File: config.mk
export PLATFORM = ihp-sg13g2
export DESIGN_NAME = packet_serializer
export DESIGN_NICKNAME = d
export VERILOG_FILES = /design/src/rtl/packet_serializer.sv
export SDC_FILE = /design/constraint.sdc
export NUM_CORES = 1
export LEC_CHECK = 0
export BUFFER_PORTS_ARGS = -buffer_cell sg13g2_buf_2
export CAP_MARGIN = 10
export CORE_MARGIN = 35
export CORE_UTILIZATION = 55
export CTS_CLUSTER_SIZE = 4
export DETAILED_ROUTE_END_ITERATION = 10
export GPL_ROUTABILITY_DRIVEN = 0
export PLACE_DENSITY = 0.81
export SYNTH_ARGS = -nofsm -noshare
export SYNTH_HDL_FRONTEND = slang
export SYNTH_SLANG_ARGS = --single-unit
File: constraint.sdc
create_clock -name clk -period 2.1 [get_ports clk]
set_input_delay 0.105 -clock clk [delete_from_list [all_inputs] [get_ports clk]]
set_output_delay 0.105 -clock clk [all_outputs]
set_load 0.05 [all_outputs]
File: src/rtl/packet_serializer.sv
// packet_serializer: accepts a frame of up to MAX_PACKETS words and streams it out
// as AXI-stream beats tagged with the beat index. Define PACKET_SERIALIZER_FRAME_CNT_EN for frame_cnt_o.
module packet_serializer #(
  parameter int  MAX_PACKETS        = 4,
  parameter int  HEADER_WIDTH_BYTES = 1,
  parameter int  DATA_WIDTH_BYTES   = 2,
  localparam int DW                 = DATA_WIDTH_BYTES * 8,
  localparam int HW                 = HEADER_WIDTH_BYTES * 8,
  localparam int LW                 = $clog2(MAX_PACKETS) + 1
) (
  input  logic                      clk,
  input  logic                      rst_n,
  input  logic                      valid_i,
  output logic                      ready_o,
  input  logic [LW-1:0]             length_i,
  input  logic [MAX_PACKETS*DW-1:0] data_i,
  output logic                      tx_valid,
  input  logic                      tx_ready,
  output logic                      tx_last,
  output logic [HW+DW-1:0]          tx_data
`ifdef PACKET_SERIALIZER_FRAME_CNT_EN
  ,
  output logic [15:0]               frame_cnt_o
`endif
);

  typedef enum logic {
    IDLE = 1'b0,
    SEND = 1'b1
  } state_e;

  state_e                    state_q, state_d;
  logic [LW-1:0]             len_q, len_d;
  logic [LW-1:0]             cnt_q, cnt_d;
  logic [MAX_PACKETS*DW-1:0] data_q, data_d;

  logic [LW-1:0]             len_clamped;
  logic [DW-1:0]             word_sel;
  logic                      last_beat;

  // Oversized lengths are clamped so the counter never runs past the stored words.
  always_comb begin
    len_clamped = length_i;
    if (length_i > LW'(MAX_PACKETS)) begin
      len_clamped = LW'(MAX_PACKETS);
    end
  end

  always_comb begin
    word_sel = '0;
    for (int i = 0; i < MAX_PACKETS; i++) begin
      if (cnt_q == LW'(i)) begin
        word_sel = data_q[i*DW +: DW];
      end
    end
  end

  assign last_beat = (cnt_q == (len_q - LW'(1)));

  always_comb begin
    state_d  = state_q;
    len_d    = len_q;
    cnt_d    = cnt_q;
    data_d   = data_q;
    ready_o  = 1'b0;
    tx_valid = 1'b0;
    case (state_q)
      IDLE: begin
        ready_o = 1'b1;
        if (valid_i) begin
          len_d  = len_clamped;
          data_d = data_i;
          cnt_d  = '0;
          // Zero-length frames are swallowed without leaving IDLE.
          if (len_clamped != '0) begin
            state_d = SEND;
          end
        end
      end
      SEND: begin
        tx_valid = 1'b1;
        if (tx_ready) begin
          if (last_beat) begin
            state_d = IDLE;
            cnt_d   = '0;
          end else begin
            cnt_d = cnt_q + LW'(1);
          end
        end
      end
      default: begin
        state_d = IDLE;
      end
    endcase
  end

  // Beat payload is a pure function of held state, so it is stable while stalled.
  assign tx_last = tx_valid && last_beat;
  assign tx_data = tx_valid ? {HW'(cnt_q), word_sel} : '0;

  always_ff @(posedge clk or negedge rst_n) begin
    if (!rst_n) begin
      state_q <= IDLE;
      len_q   <= '0;
      cnt_q   <= '0;
      data_q  <= '0;
    end else begin
      state_q <= state_d;
      len_q   <= len_d;
      cnt_q   <= cnt_d;
      data_q  <= data_d;
    end
  end

`ifdef PACKET_SERIALIZER_FRAME_CNT_EN
  logic [15:0] frame_cnt_q, frame_cnt_d;

  // Counts completed frames only; wraps naturally at 16 bits.
  always_comb begin
    frame_cnt_d = frame_cnt_q;
    if (tx_valid && tx_ready && last_beat) begin
      frame_cnt_d = frame_cnt_q + 16'd1;
    end
  end

  always_ff @(posedge clk or negedge rst_n) begin
    if (!rst_n) begin
      frame_cnt_q <= '0;
    end else begin
      frame_cnt_q <= frame_cnt_d;
    end
  end

  assign frame_cnt_o = frame_cnt_q;
`else
  // No frame counter in this build.
`endif

endmodule
After elaboration in Yosys (flattened, before gate mapping)

Cells that the tools add are included.

Equality and inequality tests: 6
$lt $le $gt $ge: 1
$add $sub $neg: 2
Mux-type cells: 17
Reduce and logical (&&, ||, !) cells: 5
Bitwise logic cells: 1

Operator list:

| operator            | number |
|---|---|
| $mux 16             | 4 |
| $mux 19             | 1 |
| $mux 3              | 4 |
| $eq 3x2->1 const B  | 2 |
| $mux 1              | 6 |
| $pmux 3 s2          | 1 |
| $ne 2x2->1 const B  | 2 |
| $reduce_and 2->1    | 2 |
| $add 3x1->3 const B | 1 |
| $eq 3x1->1 const B  | 1 |
| $eq 3x3->1          | 1 |
| $gt 3x3->1 const B  | 1 |
| $logic_not 3->1     | 1 |
| $reduce_bool 3->1   | 1 |
| $sub 3x1->3 const B | 1 |
| $pmux 1 s2          | 1 |
| $logic_and 1x1->1   | 1 |
| $not 1->1           | 1 |

Output and inout bits: 27
Register bits after elaboration: 71
Word-level logic and storage cells: 36

Longest topological paths before layout

Gate-level depths: netlist of the first run.

Depth after elaboration: 6
Depth in mapped cells: 6
Depth with buffers taken out: 5

Least setup slack after synthesis of the first run

Ideal clock, no wire load.

Path kind: reg2out
From: reg state_q
To: out tx_data[10]
Setup slack: 0.761 ns
Stages on the path, launching flop included: 5
Path buffers: 2
Required time: 1.995 ns
Arrival time: 1.234 ns
Path through: dfrbpq_1 -> inv_1 -> buf_1 -> buf_1 -> nor2_1

Word-level cells in the longest chain between the ends: 2

RTL lines:

| item                     | line | RTL |
|---|---|---|
| start: declaration       | 32   | `state_e state_q, state_d;` |
| start signal: assignment | 108  | `state_q <= state_d;` |
| $mux 1                   | 67   | `case (state_q)` |
| $mux 19                  | 99   | `assign tx_data = tx_valid ? {HW'(cnt_q), word_sel} : '0;` |
| end: declaration         | 20   | `output logic [HW+DW-1:0] tx_data` |

Every way passes these cells.

Final worst setup path of the first run

From: reg cnt_q[0]
To: out tx_data[5]

Word-level cells in the longest chain between the ends: 6
Elaborated cells on any way between the ends: 9
Classes of those cells: 3 x eq/ne; 5 x mux; 1 x reduce/logical

RTL lines:

| item                     | line | RTL |
|---|---|---|
| start: declaration       | 34   | `logic [LW-1:0] cnt_q, cnt_d;` |
| start signal: assignment | 110  | `cnt_q <= cnt_d;` |
| $logic_not 3->1          | 52   | `if (cnt_q == LW'(i)) begin` |
| $mux 16 (3 in a row)     | 52   |  |
| $mux 16 *                | 52   |  |
| $mux 19 *                | 99   |  |

Every way passes the cells marked *; elsewhere a longest branch is shown, timed or not.

==> metrics.txt, run 1 <==
clock transition at the registers of the reported paths ~0.030 ns; R2R depth 4; minimum clock period 1.73 ns; f_max ~0.58 GHz; Slew @ Worst Pin approximately 0.38 ns; antenna-violating nets left 0; IO Port Bufs between 90 and 100; Synth Area per Inst roughly 23 sq um; count of nets after finishing around 530; static leakage about 220 nW; Clk Latency, worst-skew pair around 0.33 ns; vias in the first global route 2,892; Root Driver buf_4; DR WL Metal3 about 5700 um; deepest level of the CTS H-tree 4; Synth Register Bits 71; Min-Delay Path Class in -> reg; DIE AREA 30,900 sq um; share of layout cells above drive strength 1 23.8%; Core Box Area 10,800 sq um; WL Metal4 423 um; synthesis warning total 1; post-DP HPWL around 11,000 um; Ports 98; Hold Startpoint length_i[0]; TritonCTS Sinks just over 70; Crit Reg-Reg Startpoint state_q$_DFF_PN0_; Startpoint Class flip-flop; Hold EP len_q[0]$_DFFE_PN0P_; fin crit share between 80% and 90%; Final setup viols 0; DRT Metal2 WL between 8000 and 9000 um; CP required 2.00 ns; Final Hold Viols 0; Setup TNS 0 ns; top post-synthesis cells by area dfrbpq_1 57%, mux2_1 29%, a22oi_1 3.0%; RSZ-0062 raised after global routing no; initial cell density of the core between 50 and 60%; pre-CTS setup slack slightly above 0.7 ns; outcome complete, but fails checks; violated checks fanout limit; first-pass GRT wire length approximately 21,000 um; CP endpoint kind output pin; tap cells 0; critical path fanouts, max 8; DRC Markers 0; clk buf depth 2; GRT Residual Overflow 0; Seq/Total Area, Yosys a little under three fifths; Vias/cell 5.81; Slew Limit Fails 0; hold path depth 3; number of diodes 0; TritonCTS buffer count 17; worst setup margin 0.368 ns; Yosys top cell area share 56.5%; max-fanout violation count 1; Mapped Area about 6200 sq um; WP data arrival ~1.6 ns; maximum vdd drop 7790 uV; type of the worst setup path reg -> out; maxcap violations 0; post-synth cell types 24; initial antenna violation count 0; PD cells 703 nW/um^2; die width roughly 180 um; cts repair resizes 0; Power Total slightly above 6 mW; most frequent cells in the layout 97 x mux2_1, 94 x buf_2, 71 x dfrbpq_1; row count 27; TritonRoute pass-1 iters 4; R2R setup slack approximately 0.81 ns; Layout area overhead 40.0%; chip height 176 um; area leader, netlist dfrbpq_1; Critical R2R Capture data_q[20]$_DFFE_PN0P_; fin util between 70% and 80%; commonest non-fill, non-tap cell in the layout mux2_1; wire length per cell ~31 um; Gate Count Post-Synth 270; GRT Util Overall 6.28%; DR iter-0 viols 123; vias between 2,000 and 3,000; largest net degree at the start of global routing 17; Post-Route WL between 10,000 and 15,000 um; max_slew headroom between 80 and 90%; clock skew about 0.0038 ns; CTS tree done
-- Yosys cell counts (all sizes together) --
| master | instances |
|---|---|
| xnor2 | 1 |
| dfrbpq | 71 |
| nand2b | 4 |
| nor2 | 22 |
| mux4 | 1 |
| tielo | 1 |
| nand3b | 1 |
| nand2 | 3 |
| mux2 | 97 |
| a21oi | 2 |
| nor4 | 1 |
| nor2b | 4 |
| and2 | 4 |
| inv | 5 |
| nor3 | 1 |
| a22oi | 17 |
| or2 | 2 |
| nand3 | 2 |
| o21ai | 7 |
| buf | 22 |
| nand4 | 2 |
-- power by group --
| group | switching (mW) | total (mW) | internal, mW |
|---|---|---|---|
| combinational | 1.12 | 2.14 | 1.01 |
| clock | 0.362 | 0.948 | 0.586 |
| sequential | 0.251 | 2.97 | 2.72 |
-- routing by layer --
metal   vias up  share of wire, %  GRT usage (%)
Metal5        -                 0              0
Metal4        0               2.9          0.198
Metal3       60                39           8.75
Metal2     1263                58           17.1
Metal1     1407                 -              -
-- worst max-delay path by stage --
stage	start	to	slack, ns	cells past startpoint
floorplan	state_q$_DFF_PN0_	tx_data[10]	0.76	4
finish	cnt_q[0]$_DFFE_PN0P_	tx_data[5]	0.37	6
global placement	cnt_q[0]$_DFFE_PN0P_	tx_data[9]	0.73	6
CTS	cnt_q[0]$_DFFE_PN0P_	tx_data[5]	0.36	6
detailed placement	cnt_q[0]$_DFFE_PN0P_	tx_data[5]	0.72	6
global route	cnt_q[0]$_DFFE_PN0P_	tx_data[2]	0.22	6
-- sequential cells by signal, indices dropped and copies added, names as in the netlist --
name,flops
cnt_q,3
len_q,3
data_q,64
state_q,1
-- critical path: stages (launching register included) --
cell and delay [ns]:
dfrbpq_1 0.18, buf_1 0.14, nor2_1 0.34, buf_1 0.27, a22oi_1 0.11, nor2_1 0.09
buf_2 0.17
-- layout make-up --
class	instances	area, sq um
fill	369	2160
tie	5	36.3
sequential	71	3480
clock buffer	17	392
clock inverter	9	49.0
inverter	5	29.0
timing repair buffer	192	2170
multi-input combinational	171	2460
-- metrics by stage --
step | std cells | cell area (sq um) | hold WS (ns)
after detailed placement | 377 | 7080 | 0.295
after floorplan | 274 | 6180 | 0.202
final | 470 | 8620 | 0.0416
after global placement | 377 | 7080 | 0.294
after CTS | 470 | 8620 | 0.0304
after global routing | 470 | 8620 | 0.0222
-- kinds of logic after synthesis --
family	Yosys count	share of synthesized area, %
compound gates	26	4.32
xor+xnor	1	0.236
buf+inv	27	3.39
flops	71	56.5
mux	98	29.2
other cells	1	0.118
simple gates	46	6.19
-- timing repair --
item | in CTS | in global routing
setup buffers | 0 | 0
hold buffers | 67 | 0
endpoints found under the hold margin | 68 | 0
No activity file was read; power rests on OpenSTA's default activity.
==> inputs of run 2 (changes only) <==
Settings changed: ABC_AREA set to 1, CORE_UTILIZATION 55 to 53, PLACE_DENSITY 0.81 to 0.79.
Clock period 2.1 ns to 1.6 ns, I/O delays scaled along.
==> run 2 against run 1 <==
Effect of this change: the flow still finishes with violations (fanout limit); register-to-register slack lost 0.71 ns; via count grew 3.0%; die area shrank 0.41%.
==> metrics.txt, run 2 <==
TritonRoute pass-1 iters 4 (unchanged); max_slew headroom 88.1% (+3.3 points); Mapped Area 5890 sq um (-4.3%); minimum clock period 1.50 ns; Synth Area per Inst 22.3 sq um (-2.1%); clock skew 0.00355 ns (-0.000299 ns); Slew Limit Fails 0 (unchanged); critical path fanouts, max 8 (unchanged); area leader, netlist dfrbpq_1; fin crit share around 94%; FILL cells 379 (+2.7%); f_max about 0.67 GHz; deepest level of the CTS H-tree 4 (unchanged); clk buf depth 2 (unchanged); WL Metal4 508 um (+20%); static leakage 232 nW (+4.5%); Inst Count DP 375 (-0.53%); Startpoint Class flip-flop; top post-synthesis cells by area dfrbpq_1 59%, mux2_1 20%, a22oi_1 5.9%; Final Hold Viols 0 (unchanged); TritonCTS buffer count 17 (unchanged); Core Box Area 10,700 sq um (-0.45%); TritonCTS Sinks 71 (unchanged); post-DP HPWL 10,900 um (+2.1%); vias in the first global route 2,965 (+2.5%); Layout area overhead 42.9%; antenna-violating nets left 0 (unchanged); row count 27 (unchanged); maximum vdd drop 15,900 uV (+100%); first-pass GRT wire length 22,600 um (+5.0%); DRC Markers 0 (unchanged); Post-CTS Setup Bufs 0 (unchanged); initial antenna violation count 0 (unchanged); Slew @ Worst Pin 0.299 ns (-0.0815 ns); Yosys top cell area share 59.1% (+2.5 points); R2R setup slack 0.1 ns (-0.71 ns); Seq/Total Area, Yosys 59.1% (+2.5 points); largest net degree at the start of global routing 17 (unchanged); chip height 175 um (-0.21%); CP endpoint kind flip-flop; commonest non-fill, non-tap cell in the layout buf_2; GRT Residual Overflow 0 (unchanged); Post-synth top cells 71 x dfrbpq_1, 64 x mux2_1, 32 x a22oi_1; DRT Metal2 WL 8580 um (+2.5%); Power Total 7.81 mW (+29%); Vias/cell 5.96 (+2.6%); tap cells 0 (unchanged); post-synth cell types 22 (-8.3%); Clk Latency, worst-skew pair 0.33 ns (about the same); clock transition at the registers of the reported paths 0.03 ns (about the same); Final setup viols 0 (unchanged); DR iter-0 viols 169 (+37%); Root Driver buf_4; wire length per cell 33.6 um (+8.9%); Min-Delay Path Class in -> reg; hold slack 0.159 ns (+0.117 ns); pre-CTS setup slack 0.398 ns (-0.325 ns); Final Non-Filler Cells 472 (+0.43%); maxcap violations 0 (unchanged); PD cells 928 nW/um^2 (+32%); Largest register FFs 64 (unchanged); Most flops, register data_q; max-fanout violation count 1 (unchanged); worst setup margin 0.0990 ns (-0.269 ns); initial cell density of the core 54.9% (-2.2 points); Ports 98 (unchanged); Setup TNS 0 ns (unchanged); vias 2,812 (+3.0%); GRT Util Overall 6.74% (+0.46 points); top-count cell post-synth dfrbpq_1; CTS tree done; DIE AREA 30,800 sq um (-0.41%); count of nets after finishing 536 (+0.37%); Post-Route WL 15,900 um (+9.4%); number of diodes 0 (unchanged); outcome complete, but fails checks; Synth Flop Type dfrbpq_1; most frequent cells in the layout 102 x buf_2, 71 x dlygate4sd3_1, 70 x dfrbpq_1; share of layout cells above drive strength 1 27.5% (+3.7 points); WP data arrival 1.70 ns (+0.07 ns); violated checks fanout limit; type of the worst setup path reg -> reg; DR WL Metal3 6780 um (+19%); CP required 1.80 ns (-0.20 ns); Top Registers data_q (64), cnt_q (3), len_q (3); Gate Count Post-Synth 264 (-2.2%); IO Port Bufs 92 (unchanged); Synth Register Bits 71 (unchanged); synthesis warning total 1 (unchanged); die width 175 um (-0.21%)
[run 2: changes by cell type in the layout (fill, tap and decap cells not counted), sizes merged, moves of 8 or more]
cell / change
a21oi: +19
nor2: -16
mux2: -33
inv: +8
a22oi: +15
nand2: +14
[run 2: path summary, 6_finish.rpt]
check,startpoint,to,depth (start not counted)
worst max-delay path,state_q$_DFF_PN0_,len_q[0]$_DFFE_PN0P_,7
worst min-delay path,valid_i,data_q[35]$_DFFE_PN0P_,3
worst max register to register,state_q$_DFF_PN0_,len_q[0]$_DFFE_PN0P_,7
worst min register to register,data_q[58]$_DFFE_PN0P_,data_q[58]$_DFFE_PN0P_,1
max in group asynchronous,rst_n,len_q[1]$_DFFE_PN0P_,5
min in group asynchronous,rst_n,data_q[9]$_DFFE_PN0P_,2
[run 2: logic make-up (layout without fill, tap and decap cells)]
group / after synthesis / count (layout) / share of synthesized area [%]
xor gates and xnor gates: 5 / 5 / 1.23
buffers and inverters: 34 / 238 / 5.45
other: 1 / 5 / 0.123
AOI/OAI and AO/OA: 57 / 57 / 9.75
DFF: 71 / 71 / 59.1
muxes: 64 / 64 / 19.7
and+or+nand+nor: 32 / 32 / 4.65
[run 2: layout make-up]
type | instances | area, sq um | share of cell area, %
Clock buffer | 17 | 392 | 4.66
Clock inverter | 9 | 49.0 | 0.582
Inverter | 13 | 81.6 | 0.970
Multi-Input combinational cell | 158 | 2080 | 24.7
Sequential cell | 71 | 3480 | 41.3
Tie cell | 5 | 36.3 | 0.431
Timing Repair Buffer | 199 | 2300 | 27.3
[run 2: per-layer routing]
layer	vias up	track usage, %	part of all wire, %
Metal1	1400	-	-
Metal2	1317	17.2	54
Metal3	95	10.3	43
Metal4	0	0.113	3.2
Metal5	-	0	0
[run 2: stage by stage]
stage               util (%)  instance area, sq um
finish                  78.5                  8420
global placement        63.5                  6810
detailed placement      63.5                  6810
global route            78.5                  8420
CTS                     78.4                  8410
floorplan                  -                  5920
[run 2: critical path, cell delays in order, from the launching register on]
cell and delay (ns):
dfrbpq_1 0.24, inv_4 0.07, nand2_1 0.22, buf_2 0.20, nor2_1 0.13, nand2_1 0.07
dlygate4sd3_1 0.40, o21ai_1 0.05
[run 2: power breakdown]
part / switching, mW / internal, mW
Clock: 0.500 / 0.770
Sequential: 0.393 / 3.58
Combinational: 1.50 / 1.06
[run 2: what timing repair did]
action                                  CTS  global route
hold buffers                             71             0
hold endpoints to repair                 69             0
gates resized for setup                   0             4
endpoints found under the setup margin    0            12
==> inputs of run 3 (changes only) <==
Settings changed: BUFFER_PORTS_ARGS -buffer_cell sg13g2_buf_2 to unset, CORE_UTILIZATION 53 to 55, DONT_BUFFER_PORTS set to 1, PLACE_DENSITY 0.79 to 0.71.
==> run 3 against run 2 <==
Effect of this change: the flow still finishes with violations (fanout limit); largest cell class unchanged; core utilization fell by 2.0 points; register-to-register slack improved by 0.22 ns; sequential power barely moved; clock-buffer cell count did not move.
==> metrics.txt, run 3 (synthesis gave the netlist of run 2 again) <==
die width 173 um (-1.1%); vias in the first global route 2,583 (-13%); Final Hold Viols 0 (unchanged); tap cells 0 (unchanged); commonest non-fill, non-tap cell in the layout dlygate4sd3_1; critical path fanouts, max 7 (-1); Critical Path, Cell by Cell inv_2 > nor3_2 > buf_2 > buf_1 > a22oi_1 > a21oi_1 > buf_1; deepest level of the CTS H-tree 4 (unchanged); WL Metal4 463 um (-8.9%); TritonRoute pass-1 iters 4 (unchanged); most frequent cells in the layout 71 x dlygate4sd3_1, 68 x dfrbpq_1, 64 x mux2_1; max-fanout violation count 2 (+1); vias 2,461 (-12%); count of nets after finishing 454 (-15%); DR iter-0 viols 149 (-12%); WP data arrival 1.39 ns (-0.31 ns); clk buf depth 2 (unchanged); DR WL Metal3 6370 um (-6.0%); PD cells 999 nW/um^2 (+7.7%); Slew Limit Fails 0 (unchanged); max_slew headroom 85.3% (-2.8 points); fin crit share 91.8% (-2.0 points); DRC Markers 0 (unchanged); initial antenna violation count 0 (unchanged); clock transition at the registers of the reported paths 0.03 ns (about the same); Setup TNS 0 ns (unchanged); Startpoint Class flip-flop; TritonCTS buffer count 17 (unchanged); CP endpoint kind output pin; wire length per cell 36.5 um (+8.7%); RSZ-0062 raised after global routing no; fin util 76.5% (-2.0 points); CP max stage delay 0.24 ns (-0.16 ns); TritonCTS Sinks 71 (unchanged); CTS tree done; Clk Latency, worst-skew pair 0.33 ns (about the same); slowest stage cell, crit path dfrbpq_2; minimum clock period 1.47 ns (-0.0316 ns); Top Registers data_q (64), cnt_q (3), len_q (3); IO Port Bufs 0 (-100%); f_max 0.681 GHz (+2.2%); first-pass GRT wire length 20,600 um (-8.5%); Post-Route WL 14,300 um (-10%); GRT Residual Overflow 0 (unchanged); Root Driver buf_4; Most flops, register data_q; largest net degree at the start of global routing 72 (+55); row count 26 (-3.7%); Slew @ Worst Pin 0.368 ns (+0.0694 ns); post-DP HPWL 9940 um (-8.6%); CP required 1.52 ns (-0.28 ns); maximum vdd drop 11,800 uV (-26%); most frequent CP cell buf_1; chip height 173 um (-1.1%); antenna-violating nets left 0 (unchanged); Vias/cell 6.31 (+5.9%); Min-Delay Path Class in -> reg; clock skew 0.00250 ns (-0.00104 ns); type of the worst setup path reg -> out; static leakage 227 nW (-2.5%); initial cell density of the core 58.1% (+3.2 points); violated checks fanout limit; max layer used Metal5; Final setup viols 0 (unchanged); number of diodes 0 (unchanged); Ports 98 (unchanged); Core Box Area 10,100 sq um (-5.5%); maxcap violations 0 (unchanged); DRT Metal2 WL 7380 um (-14%); Layout area overhead 31.7%; DIE AREA 30,100 sq um (-2.2%); share of layout cells above drive strength 1 14.1% (-13 points); Largest register FFs 64 (unchanged); GRT Util Overall 6.37% (-0.37 points); outcome complete, but fails checks
run 3: cell count changes in the layout (fill, tap and decap cells not counted):
cell / previous run / this run
dfrbpq_1: 70 / 68
buf_4: 2 / 8
buf_16: 0 / 1
buf_2: 102 / 18
dfrbpq_2: 1 / 3
buf_1: 24 / 19
run 3: what timing repair did:
item | 4_1_cts | 5_1_grt
pin swaps | 2 | 2
hold buffers | 70 | 2
cloned | 0 | 0
endpoints found under the hold margin | 139 | 71
setup buffers | 1 | 5
gates resized for setup | 2 | 6
setup endpoints to repair | 5 | 16
run 3: per-stage QoR:
stage          total power, mW  std cells  area [sq um]  setup WS (ns)  hold slack [ns]
5_1_grt                   8.10        390          7760         0.0462           0.0394
3_5_place_dp              6.28        286          6030          0.288            0.191
6_report                  7.75        390          7760          0.131           0.0362
4_1_cts                   7.66        383          7630        0.00792           -0.115
3_3_place_gp              6.24        286          6030          0.335            0.185
2_1_floorplan             5.64        268          5920          0.347            0.177
run 3: layout make-up:
cell class                      instances  area, sq um
Tie cell                                5         36.3
Fill cell                             374         2390
Sequential cell                        71         3480
Clock inverter                          9         49.0
Inverter                               13         81.6
Timing Repair Buffer                  117         1630
Multi-Input combinational cell        158         2080
Clock buffer                           17          392
run 3: critical path: cells and delay by family, from the launching register on:
| family | cells | cell delay, ns |
|---|---|---|
| compound gates | 2 | 0.18 |
| buf+inv | 4 | 0.54 |
| flops | 1 | 0.24 |
| simple gates | 1 | 0.10 |
run 3: power by group:
part	switching (mW)	internal, mW	total, mW
Sequential	0.372	3.58	3.96
Clock	0.486	0.769	1.26
Combinational	1.45	1.10	2.54
Total	2.30	5.45	7.75
run 3: layer usage:
layer / global-route usage [%] / up-vias
Metal4: 0.329 / 2
Metal2: 15.4 / 1161
Metal3: 10.3 / 61
Metal5: 0 / -
Metal1: - / 1237
run 3: final timing paths:
kind	from	to	slack, ns	cells past startpoint
setup reg to reg	state_q$_DFF_PN0_	len_q[1]$_DFFE_PN0P_	0.32	6
max in group asynchronous	rst_n	data_q[21]$_DFFE_PN0P_	1.10	2
hold reg to reg	data_q[53]$_DFFE_PN0P_	data_q[53]$_DFFE_PN0P_	0.32	1
min in group asynchronous	rst_n	data_q[38]$_DFFE_PN0P_	0.46	2
setup / recovery	cnt_q[1]$_DFFE_PN0P_	tx_data[11]	0.13	7
hold / removal	valid_i	len_q[2]$_DFFE_PN0P_	0.04	2
